**config.mk**
```make
export PLATFORM = ihp-sg13g2
export DESIGN_NAME = oversample_tx_serializer
export DESIGN_NICKNAME = d
export VERILOG_FILES = /design/src/rtl/oversample_tx_serializer.sv
export SDC_FILE = /design/constraint.sdc
export NUM_CORES = 1
export LEC_CHECK = 0
export BUFFER_PORTS_ARGS = -buffer_cell sg13g2_buf_2
export CAP_MARGIN = 20
export CORE_AREA = 18 18 81 84
export CTS_CLUSTER_DIAMETER = 30
export CTS_CLUSTER_SIZE = 7
export DETAILED_ROUTE_END_ITERATION = 8
export DIE_AREA = 0 0 99 102
export GPL_TIMING_DRIVEN = 0
export PLACE_DENSITY = 0.76
export SLEW_MARGIN = 20
export SYNTH_ARGS = -nofsm -noshare
export SYNTH_HDL_FRONTEND = slang
export SYNTH_SLANG_ARGS = --single-unit
```
**constraint.sdc**
```tcl
create_clock -name clk -period 0.9 [get_ports clk]
set_input_delay 0.18 -clock clk [delete_from_list [all_inputs] [get_ports clk]]
set_output_delay 0.18 -clock clk [all_outputs]
set_load 0.02 [all_outputs]
```
**src/rtl/oversample_tx_serializer.sv**
```systemverilog
// Oversampling TX serializer: LSB-first words, each bit replicated OSR times into a SW_W-bit window per clk.
// Optional PRBS7 payload mode is compiled in when TX_PRBS_EN is defined (adds the prbs_mode port).
module oversample_tx_serializer #(
  parameter int              OSR       = 4,
  parameter int              SW_W      = 8,
  parameter int              DATA_W    = 8,
  parameter logic [DATA_W-1:0] SYNC_WORD = 8'hBC,
  parameter bit              INVERT    = 1'b0
) (
  input  logic              clk,
  input  logic              areset,
  input  logic              tx_en,
  input  logic [DATA_W-1:0] s_data,
  input  logic              s_valid,
`ifdef TX_PRBS_EN
  input  logic              prbs_mode,
`endif
  output logic              s_ready,
  output logic [SW_W-1:0]   sample_window,
  output logic              busy
);

  localparam int BPC   = SW_W / OSR;
  localparam int BEATS = DATA_W / BPC;
  localparam int CNT_W = (BEATS > 1) ? $clog2(BEATS) : 1;
  localparam logic [CNT_W-1:0] LAST_BEAT = CNT_W'(BEATS - 1);

  typedef enum logic [1:0] {ST_IDLE, ST_SYNC, ST_DATA} state_t;

  function automatic logic [BPC-1:0] idle_bits();
    logic [BPC-1:0] r;
    for (int b = 0; b < BPC; b++) r[b] = ((b % 2) == 0);
    return r;
  endfunction

  function automatic logic [SW_W-1:0] expand(input logic [BPC-1:0] bits);
    logic [SW_W-1:0] w;
    w = '0;
    for (int b = 0; b < BPC; b++) w[b*OSR +: OSR] = {OSR{bits[b]}};
    return w;
  endfunction

  localparam logic [BPC-1:0] IDLE_BITS = idle_bits();

  state_t            state_q, state_d;
  logic [CNT_W-1:0]  beat_q, beat_d;
  logic [DATA_W-1:0] shreg_q, shreg_d;
  logic [DATA_W-1:0] hold_q, hold_d;
  logic              hold_valid_q, hold_valid_d;
  logic [SW_W-1:0]   sample_window_q, sample_window_d;
  logic              busy_q, busy_d;
  logic [BPC-1:0]    win_bits;
  logic [SW_W-1:0]   win_raw;

`ifdef TX_PRBS_EN
  logic [6:0]        prbs_q, prbs_d, prbs_s;
  logic [BPC-1:0]    prbs_bits;
  logic              prbs_word_q, prbs_word_d;

  assign s_ready = ~hold_valid_q & ~areset & ~prbs_mode;
`else
  assign s_ready = ~hold_valid_q & ~areset;
`endif

  assign sample_window = sample_window_q;
  assign busy          = busy_q;

  always_ff @(posedge clk or posedge areset) begin
    if (areset) begin
      state_q         <= ST_IDLE;
      beat_q          <= '0;
      shreg_q         <= '0;
      hold_q          <= '0;
      hold_valid_q    <= 1'b0;
      sample_window_q <= {SW_W{INVERT}};
      busy_q          <= 1'b0;
`ifdef TX_PRBS_EN
      prbs_q          <= 7'h7F;
      prbs_word_q     <= 1'b0;
`endif
    end else begin
      state_q         <= state_d;
      beat_q          <= beat_d;
      shreg_q         <= shreg_d;
      hold_q          <= hold_d;
      hold_valid_q    <= hold_valid_d;
      sample_window_q <= sample_window_d;
      busy_q          <= busy_d;
`ifdef TX_PRBS_EN
      prbs_q          <= prbs_d;
      prbs_word_q     <= prbs_word_d;
`endif
    end
  end

  // State, beat and shreg describe the beat that the window register shows after this edge.
  always_comb begin
    state_d      = state_q;
    beat_d       = beat_q;
    shreg_d      = shreg_q;
    hold_d       = hold_q;
    hold_valid_d = hold_valid_q;
    win_bits     = '0;
    win_raw      = '0;
`ifdef TX_PRBS_EN
    prbs_word_d  = prbs_word_q;
    prbs_d       = prbs_q;
    prbs_s       = prbs_q;
    prbs_bits    = '0;
    for (int b = 0; b < BPC; b++) begin
      prbs_bits[b] = prbs_s[6] ^ prbs_s[5];
      prbs_s       = {prbs_s[5:0], prbs_bits[b]};
    end
`endif

    case (state_q)
      ST_IDLE: begin
        if (tx_en && hold_valid_q) begin
          state_d = ST_SYNC;
          beat_d  = '0;
          shreg_d = SYNC_WORD;
        end
      end
      ST_SYNC: begin
        if (beat_q == LAST_BEAT) begin
          state_d      = ST_DATA;
          beat_d       = '0;
          shreg_d      = hold_q;
          hold_valid_d = 1'b0;
        end else begin
          beat_d  = beat_q + CNT_W'(1);
          shreg_d = shreg_q >> BPC;
        end
      end
      ST_DATA: begin
        if (beat_q == LAST_BEAT) begin
          beat_d = '0;
          if (hold_valid_q && tx_en) begin
            shreg_d      = hold_q;
            hold_valid_d = 1'b0;
          end else begin
            state_d = ST_IDLE;
          end
        end else begin
          beat_d  = beat_q + CNT_W'(1);
          shreg_d = shreg_q >> BPC;
        end
      end
      default: begin
        state_d = ST_IDLE;
        beat_d  = '0;
      end
    endcase

    if (s_valid && s_ready) begin
      hold_d       = s_data;
      hold_valid_d = 1'b1;
    end

`ifdef TX_PRBS_EN
    // PRBS words only start on a word boundary; the held word is left untouched.
    if (prbs_mode && (state_q != ST_DATA || beat_q == LAST_BEAT)) begin
      state_d      = ST_DATA;
      beat_d       = '0;
      shreg_d      = shreg_q;
      hold_valid_d = hold_valid_q;
      prbs_word_d  = 1'b1;
    end else if (!prbs_mode && prbs_word_q && beat_q == LAST_BEAT) begin
      prbs_word_d = 1'b0;
    end
`endif

    win_bits = shreg_d[BPC-1:0];
`ifdef TX_PRBS_EN
    if (prbs_word_d && state_d == ST_DATA) begin
      win_bits = prbs_bits;
      prbs_d   = prbs_s;
    end
`endif

    if (state_d == ST_IDLE) win_raw = expand(IDLE_BITS);
    else                    win_raw = expand(win_bits);

    sample_window_d = win_raw ^ {SW_W{INVERT}};
    busy_d          = (state_d != ST_IDLE);
  end

endmodule

```
==> impl_metrics.tcl, run 1 <==
set metrics [dict create \
    finalWeightedCongestion 0.495 \
    io_pins 22 \
    drc 0 \
    cp_slowest_stage_delay_ps 220 \
    slowest_stage "dfrbpq_2" \
    grt_max_degree 9 \
    gr-total-overflow 0 \
    ys_types 23 \
    grt_util_all_layers_pct 4.62 \
    ant_nets 0 \
    hold_buffers 0 \
    worst-slew-pin-transition_ps 227 \
    dpl.hpwl_mm 2.42 \
    syn_avg_cell_area_um2 18.7 \
    dr.pass1.iters 4 \
    die_h_um 102 \
    ff2ff_path_depth 6 \
    clk_pin_slew_ps 70 \
    via_per_inst 5.73 \
    num_antenna_cells 0 \
    coreArea_um2 4010 \
    postSynthCellCount 103 \
    critPathLaunchType "register" \
    clockBufferDepth 2 \
    drt_iter0_drc 69 \
    vias 842 \
    fin_area_um2 2290 \
    clock-root-buffer "buf_2" \
    initial_core_util_pct 48.0 \
    finalMaxSlewViolations 0 \
    power_density_nw_per_um2 1710 \
    final_common_cell "buf_2" \
    dp.cells 131 \
    arrival_ps 950 \
    clk_latency_ps 200 \
    ys_ff_latch 22 \
    final_nets 159 \
    crit_cells 6 \
    tritoncts "built" \
    hold_viol 0 \
    maxCapViolCount 0 \
    taps 0 \
    wl_mm 3.14 \
    yosysSeqAreaShare_pct 56.0 \
    fin_skew_ps 8.21 \
    yosysWarnings 1 \
    period_share_pct 95.2 \
    power_leakage_nw 119 \
    r2r-end "hold_valid_q" \
    status "completed" \
    final_cells 147 \
    hold_depth 2 \
    path_max_fanout 8 \
    dieArea_um2 10100 \
    antenna_found_initial 0 \
    r2r_setup_slack_ps 40 \
    syn_nets 115 \
    r2r-start "state_q[1]" \
    hold_path.class "in2reg" \
    slew_headroom_pct 91.0 \
    drive_above_1_share_pct 29.3 \
    finalCriticalPeriod_ps 857 \
    hold_start "s_data[6]" \
    whs_endpoint "hold_q[6]" \
    crit_chain "buf_8 -> nor2b_2 -> buf_1 -> a21oi_1 -> o21ai_1 -> nand2_1" \
    grt_pass1_wl_mm 5.01 \
    rsz0062_at_grt "yes" \
    peakVddDrop_v 0.00812 \
    setup_viol 0 \
    path_buf_inv 2 \
    fp-row-count 17 \
    wl_per_cell_um 21.4 \
    syn_area_um2 1930 \
    place_area_um2 2170 \
    crit_path_end_kind "register" \
    power_mw 3.91 \
    drv_fanout 0 \
    crit_family "flip-flops" \
    crit_type "reg2reg" \
    cts.sinks 22 \
    grt_pass1_vias 844 \
    final_cell_mix "buf_2 (27), buf_1 (20), dfrbpq_1 (18), inv_1 (11), mux2_1 (8)" \
    critPathRequiredTime_ps 990 \
    die_width_um 99 \
    port-buffer-count 21 \
    synthToLayoutAreaGrowth_pct 18.9 \
    synth_ff_type "dfrbpq_1" \
    cts_buffers 5 \
    htreeDepth 2 \
    fmax_mhz 1170 \
]
report_power, final:
group / switching [mW] / internal (mW)
Sequential: 0.204 / 2.01
Combinational: 0.687 / 0.696
Clock: 0.197 / 0.118
Total: 1.09 / 2.82
logic make-up (layout without fill, tap and decap cells):
| group | Yosys count | count (layout) | synth area share, % |
|---|---|---|---|
| DFF | 22 | 22 | 56.0 |
| buffers and inverters | 18 | 62 | 8.39 |
| and+or+nand+nor | 30 | 30 | 14.2 |
| muxes | 8 | 8 | 7.54 |
| AOI/OAI and AO/OA | 24 | 24 | 13.1 |
| xor gates and xnor gates | 1 | 1 | 0.754 |
how the worst max path moves through the flow:
stage                  from      endpoint
3_3_place_gp         areset    shreg_q[2]
3_5_place_dp     state_q[1]    shreg_q[5]
4_1_cts          state_q[1]    shreg_q[5]
2_1_floorplan    state_q[1]    shreg_q[2]
6_report         state_q[1]  hold_valid_q
5_1_grt        hold_valid_q    shreg_q[7]
cells in the mapped netlist, types with 2 or more instances:
library cell / number / share of area (%)
a22oi_1: 6 / 3.4
nand2b_1: 4 / 1.9
a221oi_1: 3 / 2.3
a21oi_1: 6 / 2.8
nor2b_2: 2 / 1.3
inv_1: 9 / 2.5
nor2_2: 3 / 1.7
o21ai_1: 7 / 3.3
a21o_1: 2 / 1.3
nand3_1: 2 / 0.94
nor2_1: 6 / 2.3
buf_1: 6 / 2.3
mux2_1: 8 / 7.5
nand2_1: 5 / 1.9
and2_1: 5 / 2.4
dfrbpq_1: 22 / 56
stage by stage:
step                TNS [ps]  hold slack [ps]  setup WS [ps]  util (%)
floorplan                  0              276            118         -
global placement       -1070              295          -51.5      52.8
detailed placement     -1050              296           -132      54.0
CTS                        0              158           13.3      55.2
global route           -72.4              147          -39.1      57.1
finish                     0              166           43.1      57.1
registers in the layout, indices dropped and copies added, names as in the netlist:
signal         cells
beat_q             2
shreg_q            6
sample_window      2
state_q            2
hold_q             8
hold_valid_q       1
busy               1
final cells by class:
| type | instances | area (um2) |
|---|---|---|
| Fill cell | 230 | 1720 |
| Sequential cell | 22 | 1090 |
| Clock buffer | 5 | 45.4 |
| Inverter | 9 | 49.0 |
| Multi-Input combinational cell | 63 | 688 |
| Clock inverter | 2 | 10.9 |
| Buffer | 8 | 67.1 |
| Timing Repair Buffer | 38 | 345 |
metal layers:
layer   wire length (um)  track usage, %  up-vias  part of all wire, %
Metal3              1360            6.69       22                   43
Metal5                 0               0        -                    0
Metal4                69               0        0                  2.2
Metal2              1710            12.4      369                   54
Metal1                 -               -      451                    -
what timing repair did:
action                     4_1_cts  5_1_grt
gates resized for setup          9        3
pin swaps                        4        6
setup buffers                    1        9
setup endpoints to repair       19       14
No activity file was read; power rests on OpenSTA's default activity.
==> run 2: changes to the inputs <==
--- a/config.mk
+++ b/config.mk
@@ -13,6 +13,7 @@
 export DETAILED_ROUTE_END_ITERATION = 8
 export DIE_AREA = 0 0 99 102
 export GPL_TIMING_DRIVEN = 0
+export MAX_ROUTING_LAYER = Metal4
 export PLACE_DENSITY = 0.76
 export SLEW_MARGIN = 20
 export SYNTH_ARGS = -nofsm -noshare
==> run 2 against run 1 <==
Compared with the run above: utilization did not move; sequential share of layout area stayed put; cell count unchanged; routed wire length stayed put; critical path depth unchanged; largest cell class unchanged.
==> impl_metrics.tcl, run 2 (synthesis gave the netlist of run 1 again) <==
set metrics [dict create \
    wl_mm 3.14 \
    power.share.clock_pct 8.0 \
    synthToLayoutAreaGrowth_pct 18.9 \
    io_pins 22 \
    gr-total-overflow 0 \
    whs_ps 168 \
    fillCellCount 230 \
    vias 847 \
    drv_fanout 0 \
    dp.cells 131 \
    largest_reg_flops 8 \
    seqPwrFrac_pct 56.5 \
    period_share_pct 95.3 \
    critPathRequiredTime_ps 990 \
    initial_core_util_pct 48.0 \
    dr.pass1.iters 4 \
    slew_headroom_pct 91.0 \
    clockBufferDepth 2 \
    drive_above_1_share_pct 29.3 \
    setup_viol 0 \
    status "completed" \
    grt_util_all_layers_pct 6.38 \
    critPathLaunchType "register" \
    fp-row-count 17 \
    dieArea_um2 10100 \
    grt_pass1_vias 846 \
    clk_pin_slew_ps 70 \
    antenna_found_initial 0 \
    coreArea_um2 4010 \
    swShare_pct 27.9 \
    arrival_ps 950 \
    pwr-share-comb_pct 35.5 \
    dpl.hpwl_mm 2.42 \
    clk_latency_ps 190 \
    crit_type "reg2reg" \
    port-buffer-count 21 \
    die_h_um 102 \
    fmax_mhz 1170 \
    grt_max_degree 9 \
    drc 0 \
    via_per_inst 5.76 \
    maxCapViolCount 0 \
    power.switching_mw 1.09 \
    taps 0 \
    cts_buffers 5 \
    peakVddDrop_v 0.00818 \
    finalMaxSlewViolations 0 \
    final_cells 147 \
    power_leakage_nw 119 \
    ant_nets 0 \
    final_cell_mix "buf_2 (27), buf_1 (20), dfrbpq_1 (18), inv_1 (11), mux2_1 (8)" \
    worst-slew-pin-transition_ps 227 \
    fin_skew_ps 8.60 \
    rsz0062_at_grt "yes" \
    num_antenna_cells 0 \
    die_width_um 99 \
    largest_registers "hold_q x8, shreg_q x6" \
    place_area_um2 2170 \
    cts.sinks 22 \
    htreeDepth 2 \
    crit_path_end_kind "register" \
    hold_viol 0 \
    grt_pass1_wl_mm 5.01 \
    intPower_mw 2.82 \
    final_nets 159 \
    wl_per_cell_um 21.4 \
    top_register "hold_q" \
    fin_area_um2 2290 \
    hold_buffers 0 \
    tritoncts "built" \
    final_common_cell "buf_2" \
    finalCriticalPeriod_ps 858 \
    clock-root-buffer "buf_2" \
    r2r_setup_slack_ps 40 \
    path_max_fanout 8 \
    hold_path.class "in2reg" \
    dp_slack_ps -132 \
    power_density_nw_per_um2 1710 \
    drt_iter0_drc 61 \
    final.setup.worst_slack_ps 42.1 \
    setup_tns_ps 0 \
    finalWeightedCongestion 0.613 \
]
run 2: power groups by stage:
stage | clock network [mW] | registers (mW) | logic [mW]
3_5_place_dp | 0 | 2.24 | 1.32
6_report | 0.313 | 2.21 | 1.39
4_1_cts | 0.323 | 2.23 | 1.29
5_1_grt | 0.360 | 2.25 | 1.54
2_1_floorplan | 0 | 2.20 | 0.970
3_3_place_gp | 0 | 2.22 | 1.27
run 2: per-stage QoR:
stage          total power [mW]  utilization [%]
2_1_floorplan              3.17                -
3_3_place_gp               3.49             52.8
3_5_place_dp               3.56             54.0
4_1_cts                    3.84             55.2
5_1_grt                    4.15             57.1
6_report                   3.91             57.1
run 2: metal layers:
metal	wire length [um]	share of wire, %	vias up	global-route usage, %
Metal1	-	-	451	-
Metal2	1680	53	374	12.4
Metal3	1380	44	22	6.69
Metal4	89	2.8	0	0
Metal5	0	0	-	-
run 2: final timing paths:
path                                 start          endpoint  depth (start not counted)
worst max-delay path            state_q[1]      hold_valid_q                          6
max in group asynchronous           areset  sample_window[6]                          4
worst min-delay path             s_data[6]         hold_q[6]                          2
worst max register to register  state_q[1]      hold_valid_q                          6
worst min register to register  shreg_q[4]        shreg_q[4]                          2
min in group asynchronous           areset        state_q[1]                          3
run 2: worst max-delay path, cell delays in order (launching register included):
cell and delay (ps):
dfrbpq_2 220, buf_8 90, nor2b_2 130, buf_1 90, a21oi_1 60, o21ai_1 110, nand2_1 70
run 2: layout make-up:
class	count	area [um2]	area share, %
sequential	22	1090	47.4
multi-input combinational	63	688	30.0
timing repair buffer	38	345	15.1
buffer	8	67.1	2.93
inverter	9	49.0	2.14
clock buffer	5	45.4	1.98
clock inverter	2	10.9	0.475
run 2: timing repair:
| item | 4_1_cts | 5_1_grt |
|---|---|---|
| setup buffers | 1 | 9 |
| pin swaps | 4 | 6 |
| endpoints found under the setup margin | 19 | 14 |
| resized for setup | 9 | 3 |
==> run 3: changes to the inputs <==
==> constraint.sdc (replaced) <==
create_clock -name clk -period 1.05 [get_ports clk]
set_input_delay 0.21 -clock clk [delete_from_list [all_inputs] [get_ports clk]]
set_output_delay 0.21 -clock clk [all_outputs]
set_load 0.02 [all_outputs]
==> run 3 against run 2 <==
Compared with the run above: routed wire length down 4.2%; total power down 15%; sequential share of layout area up 0.91 points; critical path depth unchanged; clock-buffer cell count unchanged; clock power down 13%; global-route usage down 0.086 points; largest cell class unchanged; clock skew up 3.1 ps; critical path type unchanged; non-clock buffer count down 8.
==> impl_metrics.tcl, run 3 (synthesis gave the netlist of run 1 again) <==
set metrics [dict create \
    num_antenna_cells 0 \
    cts.sinks 22 \
    grt_max_degree 9 \
    period_share_pct 93.3 \
    fp-row-count 17 \
    synthToLayoutAreaGrowth_pct 16.1 \
    htreeDepth 2 \
    fin_area_um2 2240 \
    final_cells 139 \
    antenna_found_initial 0 \
    slew_headroom_pct 91.1 \
    multiInputGateArea_um2 686 \
    power_density_nw_per_um2 1480 \
    peakVddDrop_v 0.00658 \
    grt_pass1_vias 846 \
    tritoncts "built" \
    cts_buffers 5 \
    clockBufferDepth 2 \
    gr-total-overflow 0 \
    top_register "hold_q" \
    coreArea_um2 4010 \
    vias 797 \
    dieArea_um2 10100 \
    ant_nets 0 \
    io_pins 22 \
    worst-slew-pin-transition_ps 223 \
    place_area_um2 2170 \
    wl_mm 3.01 \
    grt_util_all_layers_pct 6.29 \
    rsz0062_at_grt "yes" \
    wl_per_cell_um 21.7 \
    drt_iter0_drc 33 \
    finalWeightedCongestion 0.613 \
    critPathRequiredTime_ps 1120 \
    drv_fanout 0 \
    grt_pass1_wl_mm 4.94 \
    power_leakage_nw 122 \
    taps 0 \
    final_common_cell "buf_2" \
    drc 0 \
    hold_path.class "in2reg" \
    port-buffer-count 21 \
    clock-root-buffer "buf_2" \
    finalCriticalPeriod_ps 980 \
    crit_path_end_kind "register" \
    final_nets 151 \
    dpl.hpwl_mm 2.42 \
    final_cell_mix "buf_2 (29), dfrbpq_1 (21), buf_1 (12), inv_1 (11), mux2_1 (8)" \
    finalMaxSlewViolations 0 \
    setup_viol 0 \
    arrival_ps 1050 \
    fillCellCount 232 \
    drive_above_1_share_pct 28.1 \
    crit_type "reg2reg" \
    maxCapViolCount 0 \
    status "completed" \
    largest_reg_flops 8 \
    regArea_um2 1080 \
    fmax_mhz 1020 \
    hold_viol 0 \
    die_h_um 102 \
    dp.cells 131 \
    dr.pass1.iters 4 \
    path_max_fanout 8 \
    die_width_um 99 \
    critPathLaunchType "register" \
    initial_core_util_pct 48.0 \
    clk_pin_slew_ps 70 \
    whs_ps 191 \
    clk_latency_ps 200 \
    largest_registers "hold_q x8, shreg_q x6" \
    fin_skew_ps 11.7 \
    via_per_inst 5.73 \
]
-- run 3: routing by layer --
metal / share of wire, % / up-vias / track usage (%) / wire length [um]
Metal1: - / 431 / - / -
Metal2: 53 / 341 / 12.0 / 1600
Metal3: 44 / 25 / 6.73 / 1320
Metal4: 3.2 / 0 / 0 / 97
Metal5: 0 / - / - / 0
-- run 3: per-stage QoR --
stage / utilization (%) / power, mW / TNS (ps) / setup slack (ps)
finish: 55.7 / 3.31 / 0 / 70.5
global route: 55.7 / 3.51 / -10.6 / -10.6
CTS: 55.5 / 3.32 / 0 / 49.5
detailed placement: 54.0 / 3.05 / 0 / 18.0
global placement: 52.8 / 2.99 / 0 / 68.5
floorplan: - / 2.72 / 0 / 264
-- run 3: worst max-delay path, stage by stage, from the launching register on --
cell	delay [ps]
dfrbpq_2	210
buf_16	70
buf_2	110
nor2b_2	120
and2_1	100
nor3_2	140
a22oi_1	110
-- run 3: layout make-up --
| cell class | instances | area share (%) |
|---|---|---|
| Buffer | 9 | 5.03 |
| Clock buffer | 5 | 2.03 |
| Clock inverter | 2 | 0.487 |
| Inverter | 9 | 2.19 |
| Multi-Input combinational cell | 63 | 30.7 |
| Sequential cell | 22 | 48.3 |
| Timing Repair Buffer | 29 | 11.3 |
-- run 3: final timing paths --
path / startpoint / slack [ps] / end / depth (start not counted)
max: state_q[1] / 70 / shreg_q[5] / 6
min: s_data[6] / 190 / hold_q[6] / 2
max reg2reg: state_q[1] / 70 / shreg_q[5] / 6
min reg2reg: hold_q[7] / 310 / shreg_q[7] / 2
max in group asynchronous: areset / 420 / busy / 4
min in group asynchronous: areset / 340 / state_q[1] / 3
-- run 3: power breakdown --
group / internal (mW) / switching [mW] / total (mW)
clock: 0.101 / 0.172 / 0.273
sequential: 1.71 / 0.183 / 1.89
combinational: 0.583 / 0.562 / 1.14
-- run 3: repair_timing --
item | in CTS | in global routing
pin swaps | 0 | 1
endpoints found under the setup margin | 2 | 6
hold buffers | 0 | 0
hold endpoints to repair | 0 | 0
setup buffers | 0 | 1
cloned | 0 | 0
gates resized for setup | 1 | 2
